===== src/rtl/gpio_in_port.sv =====
// GPIO input port: two-flop synchroniser, per-bit debounce, sticky change flags,
// interrupt mask and a single-cycle request / registered-ack register interface.
module gpio_in_port #(
   parameter int WIDTH    = 8,
   parameter int DB_TICKS = 4
) (
   input  logic             clk,
   input  logic             reset,
   input  logic [WIDTH-1:0] gpio_pins,
   input  logic             tick,
   input  logic             req,
   input  logic             we,
   input  logic [1:0]       addr,
   input  logic [31:0]      wdata,
   output logic [31:0]      rdata,
   output logic             ack,
   output logic             irq
);

   localparam logic [7:0] DB_TICKS_C = 8'(DB_TICKS);
   localparam logic [1:0] ADDR_DATA  = 2'd0;
   localparam logic [1:0] ADDR_FLAGS = 2'd1;
   localparam logic [1:0] ADDR_MASK  = 2'd2;

   logic [WIDTH-1:0] sync1_r;
   logic [WIDTH-1:0] sync2_r;
   logic [WIDTH-1:0] stable_r;
   logic [WIDTH-1:0] flags_r;
   logic [WIDTH-1:0] mask_r;
   logic [7:0]       cnt_r [WIDTH];

   logic [7:0]       cnt_nxt_s [WIDTH];
   logic [WIDTH-1:0] stable_nxt_s;
   logic [WIDTH-1:0] flags_nxt_s;
   logic [WIDTH-1:0] mask_nxt_s;
   logic [WIDTH-1:0] w1c_s;
   logic [31:0]      rd_mux_s;
   logic             wr_s;
   logic             rd_s;
   logic             unused_wdata_s;

   assign wr_s = req & we;
   assign rd_s = req & ~we;
   // Bits of wdata above WIDTH-1 carry no meaning for this port.
   assign unused_wdata_s = ^wdata;

   // Debounce: a differing synchronised bit must persist for DB_TICKS ticks.
   always_comb begin
      stable_nxt_s = stable_r;
      for (int i = 0; i < WIDTH; i++) begin
         cnt_nxt_s[i] = cnt_r[i];
         if (sync2_r[i] == stable_r[i]) begin
            cnt_nxt_s[i] = 8'd0;
         end else if (tick) begin
            if (cnt_r[i] + 8'd1 == DB_TICKS_C) begin
               stable_nxt_s[i] = sync2_r[i];
               cnt_nxt_s[i]    = 8'd0;
            end else begin
               cnt_nxt_s[i] = cnt_r[i] + 8'd1;
            end
         end else begin
            cnt_nxt_s[i] = cnt_r[i];
         end
      end
   end

   // Register writes, read mux and flag update; a new edge overrides a same-cycle W1C.
   always_comb begin
      w1c_s       = {WIDTH{1'b0}};
      mask_nxt_s  = mask_r;
      rd_mux_s    = 32'd0;
      flags_nxt_s = flags_r;
      if (wr_s && (addr == ADDR_FLAGS)) begin
         w1c_s = wdata[WIDTH-1:0];
      end else begin
         w1c_s = {WIDTH{1'b0}};
      end
      if (wr_s && (addr == ADDR_MASK)) begin
         mask_nxt_s = wdata[WIDTH-1:0];
      end else begin
         mask_nxt_s = mask_r;
      end
      case (addr)
         ADDR_DATA:  rd_mux_s = 32'(stable_r);
         ADDR_FLAGS: rd_mux_s = 32'(flags_r);
         ADDR_MASK:  rd_mux_s = 32'(mask_r);
         default:    rd_mux_s = 32'd0;
      endcase
      flags_nxt_s = (flags_r & ~w1c_s) | (stable_nxt_s ^ stable_r);
   end

   // Input path state: synchroniser, debounce counters and stable value.
   always_ff @(posedge clk) begin
      if (reset) begin
         sync1_r  <= {WIDTH{1'b0}};
         sync2_r  <= {WIDTH{1'b0}};
         stable_r <= {WIDTH{1'b0}};
         for (int i = 0; i < WIDTH; i++) begin
            cnt_r[i] <= 8'd0;
         end
      end else begin
         sync1_r  <= gpio_pins;
         sync2_r  <= sync1_r;
         stable_r <= stable_nxt_s;
         for (int i = 0; i < WIDTH; i++) begin
            cnt_r[i] <= cnt_nxt_s[i];
         end
      end
   end

   // Bus-visible state and registered outputs; read data uses pre-update state.
   always_ff @(posedge clk) begin
      if (reset) begin
         flags_r <= {WIDTH{1'b0}};
         mask_r  <= {WIDTH{1'b0}};
         rdata   <= 32'd0;
         ack     <= 1'b0;
         irq     <= 1'b0;
      end else begin
         flags_r <= flags_nxt_s;
         mask_r  <= mask_nxt_s;
         ack     <= req;
         rdata   <= rd_s ? rd_mux_s : 32'd0;
         irq     <= |(flags_r & mask_r);
      end
   end

endmodule


===== config.mk =====
export PLATFORM = ihp-sg13g2
export DESIGN_NAME = gpio_in_port
export DESIGN_NICKNAME = d
export VERILOG_FILES = /design/src/rtl/gpio_in_port.sv
export SDC_FILE = /design/constraint.sdc
export NUM_CORES = 1
export LEC_CHECK = 0
export BUFFER_PORTS_ARGS = -buffer_cell sg13g2_buf_2
export CAP_MARGIN = 20
export CORE_MARGIN = 20
export CORE_UTILIZATION = 35
export DETAILED_ROUTE_END_ITERATION = 8
export GPL_TIMING_DRIVEN = 0
export PLACE_DENSITY = 0.53
export SETUP_SLACK_MARGIN = 0.2
export SLEW_MARGIN = 20
export SYNTH_ARGS = -nofsm -noshare
export SYNTH_HDL_FRONTEND = slang
export SYNTH_SLANG_ARGS = --single-unit

===== constraint.sdc =====
create_clock -name clk -period 1.1 [get_ports clk]
set_clock_uncertainty 0.1 [all_clocks]
set_input_delay 0.055 -clock clk [delete_from_list [all_inputs] [get_ports clk]]
set_output_delay 0.055 -clock clk [all_outputs]
set_load 0.01 [all_outputs]

==> results of run 1 <==
## through the flow
step | TNS [ps] | cell area [um^2] | total power [mW] | setup slack (ps) | hold WS [ps]
2_1_floorplan | 0 | 11200 | 5.91 | 97.7 | 45.1
3_3_place_gp | 0 | 11500 | 5.99 | 15.3 | 109
3_5_place_dp | -10580 | 11600 | 6.01 | -373 | 110
4_1_cts | 0 | 14200 | 12.2 | 50.2 | -67.1
5_1_grt | -55.6 | 14600 | 12.5 | -29.0 | -50.8
6_report | 0 | 14600 | 12.1 | 39.8 | -41.5
## kinds of logic after synthesis
family,count (synthesis)
flops,114
other cells,2
simple gates,239
xor+xnor,63
compound gates,46
buf+inv,63
mux,23
## report_power, final
| group | switching [mW] | internal [mW] |
|---|---|---|
| Sequential | 0.0122 | 5.67 |
| Combinational | 0.197 | 0.182 |
| Clock | 1.71 | 4.35 |
## layout by cell type, fill, tap and decap left out, drive strengths merged, types with 6 or more instances in the layout
cell,synthesis,routed
a21o,9,9
a21oi,14,14
a22oi,12,12
and2,13,13
and3,6,6
and4,7,7
buf,56,229
dfrbpq,114,114
dlygate4sd3,0,25
inv,7,21
mux2,23,23
nand2,27,27
nand2b,19,19
nand3,16,16
nand4,12,12
nor2,78,78
nor2b,42,42
nor3,6,6
nor4,9,9
o21ai,9,9
tiehi,1,114
tielo,1,24
xnor2,17,17
xor2,46,46
## sequential cells by signal, summed over array words and instances (netlist names)
register / cells
sync2_r: 8
mask_r: 8
flags_r: 8
ack: 1
stable_r: 8
sync1_r: 8
rdata: 8
irq: 1
cnt_r: 64
## final cells by class
type                    instances  area, um^2  share of cell area
clock inverters                14        76.2             0.00521
plain buffers                  56         626              0.0428
inverters                       7        38.1             0.00260
repair buffers                148        1610               0.110
clock buffers                  50        1510               0.103
flip-flops and latches        114        5680               0.388
tie cells                     138        1000              0.0684
multi-input cells             371        4100               0.280
## worst max-delay path: cells and delay by family (launching register included)
family | cells | cell delay [ps]
flops | 1 | 190
buf+inv | 2 | 190
xor+xnor | 1 | 90
simple gates | 3 | 360
## path summary, 6_finish.rpt
kind	endpoint	cells past startpoint	slack (ps)	from
setup / recovery	cnt_r[1][13]	6	40	cnt_r[1][9]
hold / removal	cnt_r[0][19]	5	-40	tick
setup reg to reg	cnt_r[1][13]	6	40	cnt_r[1][9]
hold reg to reg	sync2_r[4]	1	160	sync1_r[4]
## per-layer routing
layer   share of wire  track usage  wire length (um)
Metal2           0.57        0.157             11300
Metal5        0.00030            0                 6
Metal4         0.0091            0               181
Metal3           0.42       0.0943              8340
## what timing repair did
action | in CTS | in global routing
endpoints found under the setup margin | 77 | 89
gates resized for setup | 63 | 54
setup buffers | 52 | 22
hold endpoints to repair | 42 | 4
pin swaps | 36 | 43
==> flow_metrics.py, run 1 <==
metrics = {
    "timing": {
        "rsz0062_at_grt": "true",
        "drv_fanout": 1,
        "max-slew-margin-rel": 0.903,
        "setup-violations-final": 0,
        "clock.fmax_mhz": 943,
        "worst_hold_slack_ps": -41.5,
        "ratio_of_final_minimum_period_to_clock_period": 0.964,
        "finalMaxSlewViolations": 0,
        "timing.final.crit_period_ps": 1060,
        "hold_violations": 2,
        "worst_slew_pin_slew_ps": 242,
    },
    "hold_path": {
        "hp_class": "in2reg",
    },
    "yosys": {
        "main_combinational_cell_family_by_area_after_synthesis": "simple AND/OR/NAND/NOR gates",
        "yosys_register_bits": 114,
        "synth-warning-count": 1,
        "synth_cell_type_count": 34,
        "synth.avg_cell_area_um2": 18.4,
        "yosys-mux-area-fraction": 0.0413,
        "synthXorXnorAreaFrac": 0.0906,
        "leading_post_synthesis_cells_by_instance_count": "sg13g2_dfrbpq_1, sg13g2_nor2_1, sg13g2_xor2_1, sg13g2_nor2b_1, sg13g2_buf_1",
        "synth_top_flop_cell": "sg13g2_dfrbpq_1",
        "synth-compound-area-share": 0.0483,
        "syn-cell-area_um2": 10100,
        "synthSimpleGateAreaFrac": 0.208,
        "synth.top_cell.area_share": 0.553,
        "synth_seq_area_share": 0.553,
        "netlist_top_cells_area": "sg13g2_dfrbpq_1, sg13g2_xor2_1, sg13g2_nor2_1",
        "netlist.top_cell.by_area": "sg13g2_dfrbpq_1",
        "synth.most_common_cell": "sg13g2_dfrbpq_1",
        "syn_inst": 550,
    },
    "power_and_ir_drop": {
        "p_per_area_nw_per_um2": 828,
        "total_leakage_power_nw": 951,
        "power.ir.vdd_worst_v": 0.0190,
    },
    "grt": {
        "grt_max_degree": 17,
        "antenna_found_initial": 0,
        "grt_first_pass_wirelength_um": 30600,
        "grt_use_total": 0.0611,
        "first_global_vias": 4674,
        "grt.overflow.total": 0,
    },
    "placement": {
        "hpwl_um": 13500,
        "finalWeightedCongestion": 0.529,
        "port-buffer-count": 30,
        "place_inst": 735,
    },
    "floorplanning": {
        "design.core.area_um2": 28200,
        "start_util": 0.358,
        "pin_count": 81,
        "rows": 44,
        "design.die.area_um2": 44000,
        "floorplan.die.height_um": 210,
        "die_width_um": 210,
        "tap-cell-count": 0,
    },
    "layout": {
        "finalNetCount": 932,
        "final_util": 0.519,
        "fillers": 1585,
        "antennaDiodeCount": 0,
        "flow.area_growth_from_synthesis_pct": 45.0,
        "stdcell_count": 898,
        "layout-drive-gt1-share": 0.241,
    },
    "outcome": {
        "run_status": "finished with violations",
        "violations_in_the_final_reports": "negative hold slack, max-fanout violations",
    },
    "critical_path": {
        "setup.worst_path.class": "reg2reg",
        "timing.critical_path.required_ps": 1250,
        "timing.critical_path.from_type": "flop",
        "path_cells": "and4_1, buf_8, nand3_1, buf_1, xor2_1, nor2_1",
        "timing.critical_path.slowest_cell_delay_ps": 190,
        "critPathCaptureType": "flop",
        "cpMaxStageDelayCell": "sg13g2_dfrbpq_2",
        "critical_path.max_fanout": 3,
        "worst_ep_arrival_time_ps": 1210,
    },
    "detailed_routing": {
        "route.vias.total": 4431,
        "via_per_inst": 4.93,
        "avgRoutedWirePerCell_um": 22.0,
        "initialDrtViolationCount": 167,
        "post-route-drc-count": 0,
        "postRouteWirelength_um": 19800,
        "post_detailed_route_count_of_antenna_violating_nets": 0,
        "detailedRoute.firstPassIterationCount": 4,
    },
    "cts": {
        "ctsLongestPathBuffers": 3,
        "cts_max_level": 5,
        "cts-hold-fix-buffers": 25,
        "clk_pin_slew_ps": 30,
        "cts_buffers": 49,
        "clock_sink_count": 114,
        "tritoncts": "done",
        "clockRootBuffer": "sg13g2_buf_8",
        "clk-insertion-delay-late_ps": 370,
    },
    "run": {
        "cap_viol_max_count": 0,
    },
}
Power figures use the tool's default switching activity.
==> run 2: changes to the inputs <==
--- a/config.mk
+++ b/config.mk
@@ -5,10 +5,12 @@
 export SDC_FILE = /design/constraint.sdc
 export NUM_CORES = 1
 export LEC_CHECK = 0
+export ABC_CLOCK_PERIOD_IN_PS = 1100
 export BUFFER_PORTS_ARGS = -buffer_cell sg13g2_buf_2
 export CAP_MARGIN = 20
 export CORE_MARGIN = 20
 export CORE_UTILIZATION = 35
+export CTS_BUF_LIST = sg13g2_buf_4 sg13g2_buf_8 sg13g2_buf_16
 export DETAILED_ROUTE_END_ITERATION = 8
 export GPL_TIMING_DRIVEN = 0
 export PLACE_DENSITY = 0.53
==> flow_metrics.py, run 2 (synthesized netlist as in run 1, its figures left out) <==
metrics = {
    "outcome": {
        "run_status": "finished with violations",
        "violations_in_the_final_reports": "negative hold slack, max-fanout violations",
    },
    "critical_path": {
        "timing.critical_path.from_type": "flop",
        "critPathCaptureType": "flop",
        "path_cells": "and4_1, buf_8, nand3_1, buf_1, xor2_1, nor2_1",
        "path_delay_family": "simple AND/OR/NAND/NOR gates",
        "timing.critical_path.required_ps": 1250,
        "timing.critical_path.slowest_cell_delay_ps": 190,
        "worst_ep_arrival_time_ps": 1210,
        "critical_path.max_fanout": 3,
        "reg2reg_depth": 6,
        "critical_path_buf_inv_count": 2,
        "cpMaxStageDelayCell": "sg13g2_dfrbpq_2",
        "setup.worst_path.class": "reg2reg",
        "cp_depth": 6,
    },
    "detailed_routing": {
        "route.vias.total": 4449,
        "avgRoutedWirePerCell_um": 22.0,
        "postRouteWirelength_um": 19800,
        "detailedRoute.firstPassIterationCount": 4,
        "via_per_inst": 4.95,
        "initialDrtViolationCount": 165,
        "post-route-drc-count": 0,
        "post_detailed_route_count_of_antenna_violating_nets": 0,
    },
    "grt": {
        "grt_first_pass_wirelength_um": 30600,
        "grt_max_degree": 17,
        "first_global_vias": 4673,
        "antenna_found_initial": 0,
        "grt.overflow.total": 0,
        "grt_use_total": 0.0611,
    },
    "timing": {
        "clock.fmax_mhz": 943,
        "worst_slew_pin_slew_ps": 233,
        "drv_fanout": 1,
        "ratio_of_final_minimum_period_to_clock_period": 0.964,
        "worst_hold_slack_ps": -42.0,
        "finalMaxSlewViolations": 0,
        "setup_tns_ps": 0,
        "max-slew-margin-rel": 0.907,
        "rsz0062_at_grt": "true",
        "hold_violations": 2,
        "setup-violations-final": 0,
        "timing.final.crit_period_ps": 1060,
    },
    "layout": {
        "stdcell_count": 898,
        "largest-register": "cnt_r",
        "largest_register_ffs": 64,
        "final_util": 0.519,
        "antennaDiodeCount": 0,
        "layout.cells.most_common_list": "sg13g2_tiehi, sg13g2_buf_1, sg13g2_nor2_1",
        "finalNetCount": 932,
        "most_common_cell_after_layout_fill_and_taps_aside": "sg13g2_tiehi",
        "layout-drive-gt1-share": 0.241,
        "flow.area_growth_from_synthesis_pct": 44.9,
    },
    "floorplanning": {
        "die_width_um": 210,
        "floorplan.die.height_um": 210,
        "tap-cell-count": 0,
        "pin_count": 81,
        "start_util": 0.358,
        "rows": 44,
        "design.core.area_um2": 28200,
        "design.die.area_um2": 44000,
    },
    "hold_path": {
        "hp_class": "in2reg",
        "hold-path-cell-count": 5,
    },
    "run": {
        "cap_viol_max_count": 0,
    },
    "power_and_ir_drop": {
        "total_power_mw": 12.1,
        "p_per_area_nw_per_um2": 828,
        "power.ir.vdd_worst_v": 0.0190,
        "total_leakage_power_nw": 951,
    },
    "cts": {
        "cts_buffers": 49,
        "clk_pin_slew_ps": 30,
        "clk-insertion-delay-late_ps": 370,
        "tritoncts": "done",
        "clock_sink_count": 114,
        "cts_max_level": 5,
        "clockRootBuffer": "sg13g2_buf_8",
        "ctsLongestPathBuffers": 3,
        "cts-hold-fix-buffers": 25,
    },
    "placement": {
        "port-buffer-count": 30,
        "hpwl_um": 13500,
        "place_inst": 735,
        "finalWeightedCongestion": 0.529,
    },
}
-- run 2: changes by cell type in the layout (fill, tap and decap cells not counted), sizes merged --
cell,change
inv,+1
buf,-1
-- run 2: report_power, final --
group          switching [mW]  internal [mW]
sequential             0.0122           5.67
clock                    1.71           4.34
combinational           0.196          0.182
total                    1.92           10.2
-- run 2: cell type report --
cell class / count / area (um^2)
tie: 138 / 1000
inverter: 7 / 38.1
clock buffer: 49 / 1500
sequential: 114 / 5680
multi-input combinational: 371 / 4100
timing repair buffer: 148 / 1610
clock inverter: 15 / 81.6
buffer: 56 / 626
fill: 1584 / 13500
-- run 2: worst min-delay path, stage by stage --
cell	delay (ps)
sg13g2_buf_16	70
sg13g2_and4_1	80
sg13g2_buf_2	90
sg13g2_xnor2_1	80
sg13g2_nor2_1	30
-- run 2: final timing paths --
kind | from | slack (ps) | to
min | tick | -40 | cnt_r[0][19]
min reg2reg | sync1_r[4] | 160 | sync2_r[4]
max reg2reg | cnt_r[1][9] | 40 | cnt_r[1][13]
max | cnt_r[1][9] | 40 | cnt_r[1][13]
-- run 2: timing repair --
item / 4_1_cts / 5_1_grt
pin swaps: 36 / 43
resized for setup: 63 / 54
endpoints found under the setup margin: 77 / 89
setup buffers: 52 / 22
hold endpoints to repair: 42 / 4
-- run 2: routing by layer --
| metal | wire (um) | part of all wire | GRT usage | up-vias |
|---|---|---|---|---|
| Metal2 | 11200 | 0.57 | 0.157 | 1951 |
| Metal5 | 6 | 0.00030 | 0 | - |
| Metal4 | 251 | 0.013 | 0 | 2 |
| Metal3 | 8280 | 0.42 | 0.0943 | 56 |
| Metal1 | - | - | - | 2440 |
-- run 2: stage by stage --
| step | cell area, um^2 | setup WS, ps | hold slack (ps) |
|---|---|---|---|
| global route | 14600 | -29.0 | -50.8 |
| detailed placement | 11600 | -373 | 110 |
| finish | 14600 | 39.8 | -42.0 |
| global placement | 11500 | 15.3 | 109 |
| floorplan | 11200 | 97.7 | 45.1 |
| CTS | 14200 | 50.2 | -67.1 |
==> run 3: changes to the inputs <==
--- a/config.mk
+++ b/config.mk
@@ -12,8 +12,8 @@
 export CORE_UTILIZATION = 35
 export CTS_BUF_LIST = sg13g2_buf_4 sg13g2_buf_8 sg13g2_buf_16
 export DETAILED_ROUTE_END_ITERATION = 8
-export GPL_TIMING_DRIVEN = 0
-export PLACE_DENSITY = 0.53
+export GPL_TIMING_DRIVEN = 1
+export PLACE_DENSITY = 0.57
 export SETUP_SLACK_MARGIN = 0.2
 export SLEW_MARGIN = 20
 export SYNTH_ARGS = -nofsm -noshare
==> flow_metrics.py, run 3 (synthesized netlist as in run 1, its figures left out) <==
metrics = {
    "timing": {
        "setup_tns_ps": 0,
        "ratio_of_final_minimum_period_to_clock_period": 0.917,
        "rsz0062_at_grt": "true",
        "clock.fmax_mhz": 991,
        "worst_slew_pin_slew_ps": 180,
        "hold_violations": 1,
        "finalMaxSlewViolations": 0,
        "worst_hold_slack_ps": -14.8,
        "setup-violations-final": 0,
        "timing.final.crit_period_ps": 1010,
        "max-slew-margin-rel": 0.928,
        "drv_fanout": 1,
    },
    "cts": {
        "clockRootBuffer": "sg13g2_buf_8",
        "clk-insertion-delay-late_ps": 370,
        "cts_max_level": 5,
        "clock_sink_count": 114,
        "cts_buffers": 49,
        "tritoncts": "done",
        "ctsLongestPathBuffers": 3,
        "clk_pin_slew_ps": 20,
    },
    "power_and_ir_drop": {
        "power.ir.vdd_worst_v": 0.00884,
        "p_per_area_nw_per_um2": 845,
        "total_leakage_power_nw": 963,
    },
    "run": {
        "cap_viol_max_count": 0,
    },
    "detailed_routing": {
        "postRouteWirelength_um": 17600,
        "wl_metal2_um": 10100,
        "avgRoutedWirePerCell_um": 20.2,
        "initialDrtViolationCount": 127,
        "metal3_wire_len_um": 7290,
        "route.vias.total": 4251,
        "via_per_inst": 4.88,
        "maxUsedRoutingLayer": "Metal4",
        "detailedRoute.firstPassIterationCount": 4,
        "post_detailed_route_count_of_antenna_violating_nets": 0,
        "detailroute.wirelength.metal4_um": 225,
        "post-route-drc-count": 0,
    },
    "layout": {
        "largest-register": "cnt_r",
        "most_common_cell_after_layout_fill_and_taps_aside": "sg13g2_tiehi",
        "flow.area_growth_from_synthesis_pct": 41.1,
        "multi_input_area_um2": 4090,
        "cell_area_after_layout_um2": 14300,
        "layout-drive-gt1-share": 0.221,
        "antennaDiodeCount": 0,
        "layout.cells.most_common_list": "sg13g2_tiehi, sg13g2_buf_1, sg13g2_nor2_1",
        "largest_register_ffs": 64,
        "ff_latch_area_um2": 5660,
        "finalNetCount": 905,
        "fillers": 1616,
    },
    "critical_path": {
        "setup.worst_path.class": "reg2reg",
        "reg2reg_depth": 4,
        "worst_case_register_to_register_setup_slack_ps": 90,
        "critPathCaptureType": "flop",
        "timing.critical_path.required_ps": 1250,
        "critical_path.max_fanout": 3,
        "timing.critical_path.from_type": "flop",
        "worst_ep_arrival_time_ps": 1160,
    },
    "placement": {
        "port-buffer-count": 32,
        "cell_area_after_placement_um2": 11300,
        "finalWeightedCongestion": 0.526,
        "hpwl_um": 11800,
    },
    "floorplanning": {
        "pin_count": 81,
        "design.die.area_um2": 44000,
        "design.core.area_um2": 28200,
        "tap-cell-count": 0,
        "die_width_um": 210,
        "rows": 44,
        "floorplan.die.height_um": 210,
        "start_util": 0.358,
    },
    "grt": {
        "grt.overflow.total": 0,
        "grt_use_total": 0.0539,
        "antenna_found_initial": 0,
        "grt_max_degree": 17,
        "first_global_vias": 4546,
        "grt_first_pass_wirelength_um": 27600,
    },
    "hold_path": {
        "hold-path-cell-count": 5,
        "hp_class": "in2reg",
    },
    "outcome": {
        "run_status": "finished with violations",
        "violations_in_the_final_reports": "negative hold slack, max-fanout violations",
    },
}
[run 3: critical path, cell delays in order, from the launching register on]
cell and delay [ps]:
sg13g2_dfrbpq_2 200, sg13g2_and4_1 180, sg13g2_and2_1 110, sg13g2_mux2_1 190, sg13g2_a21o_1 120
[run 3: layout make-up]
class                   count  area share
clock buffers              49       0.106
inverters                   7     0.00267
clock inverters            16     0.00611
flip-flops and latches    114       0.397
repair buffers            177       0.131
tie cells                 138      0.0703
multi-input cells         371       0.287
[run 3: per-stage QoR]
stage,power (mW),util,worst slack (ps),hold WS (ps),std cells
2_1_floorplan,5.91,-,97.7,45.1,686
3_3_place_gp,5.96,0.402,13.8,108,712
3_5_place_dp,5.97,0.402,1.08,111,712
4_1_cts,12.1,0.495,80.7,11.8,854
5_1_grt,12.4,0.506,32.9,-31.7,872
6_report,12.0,0.506,91.2,-14.8,872
[run 3: final timing paths]
| check | endpoint | start |
|---|---|---|
| worst max-delay path | flags_r[0] | cnt_r[0][5] |
| worst min-delay path | rdata[6] | reset |
| worst max register to register | flags_r[0] | cnt_r[0][5] |
| worst min register to register | sync2_r[0] | sync1_r[0] |
[run 3: metal layers]
layer   vias to the layer above  global-route usage
Metal1                     2388                   -
Metal2                     1829               0.135
Metal3                       34              0.0853
Metal4                        0            0.000402
Metal5                        -                   0
[run 3: where the power goes]
| group | internal, mW | switching [mW] |
|---|---|---|
| registers | 5.67 | 0.0118 |
| logic | 0.170 | 0.173 |
| clock network | 4.34 | 1.67 |
[run 3: repair_timing]
item / 4_1_cts / 5_1_grt
endpoints found under the hold margin: 48 / 4
pin swaps: 46 / 42
resized for setup: 48 / 46
hold buffers: 32 / 2
setup endpoints to repair: 55 / 82
setup buffers: 45 / 16
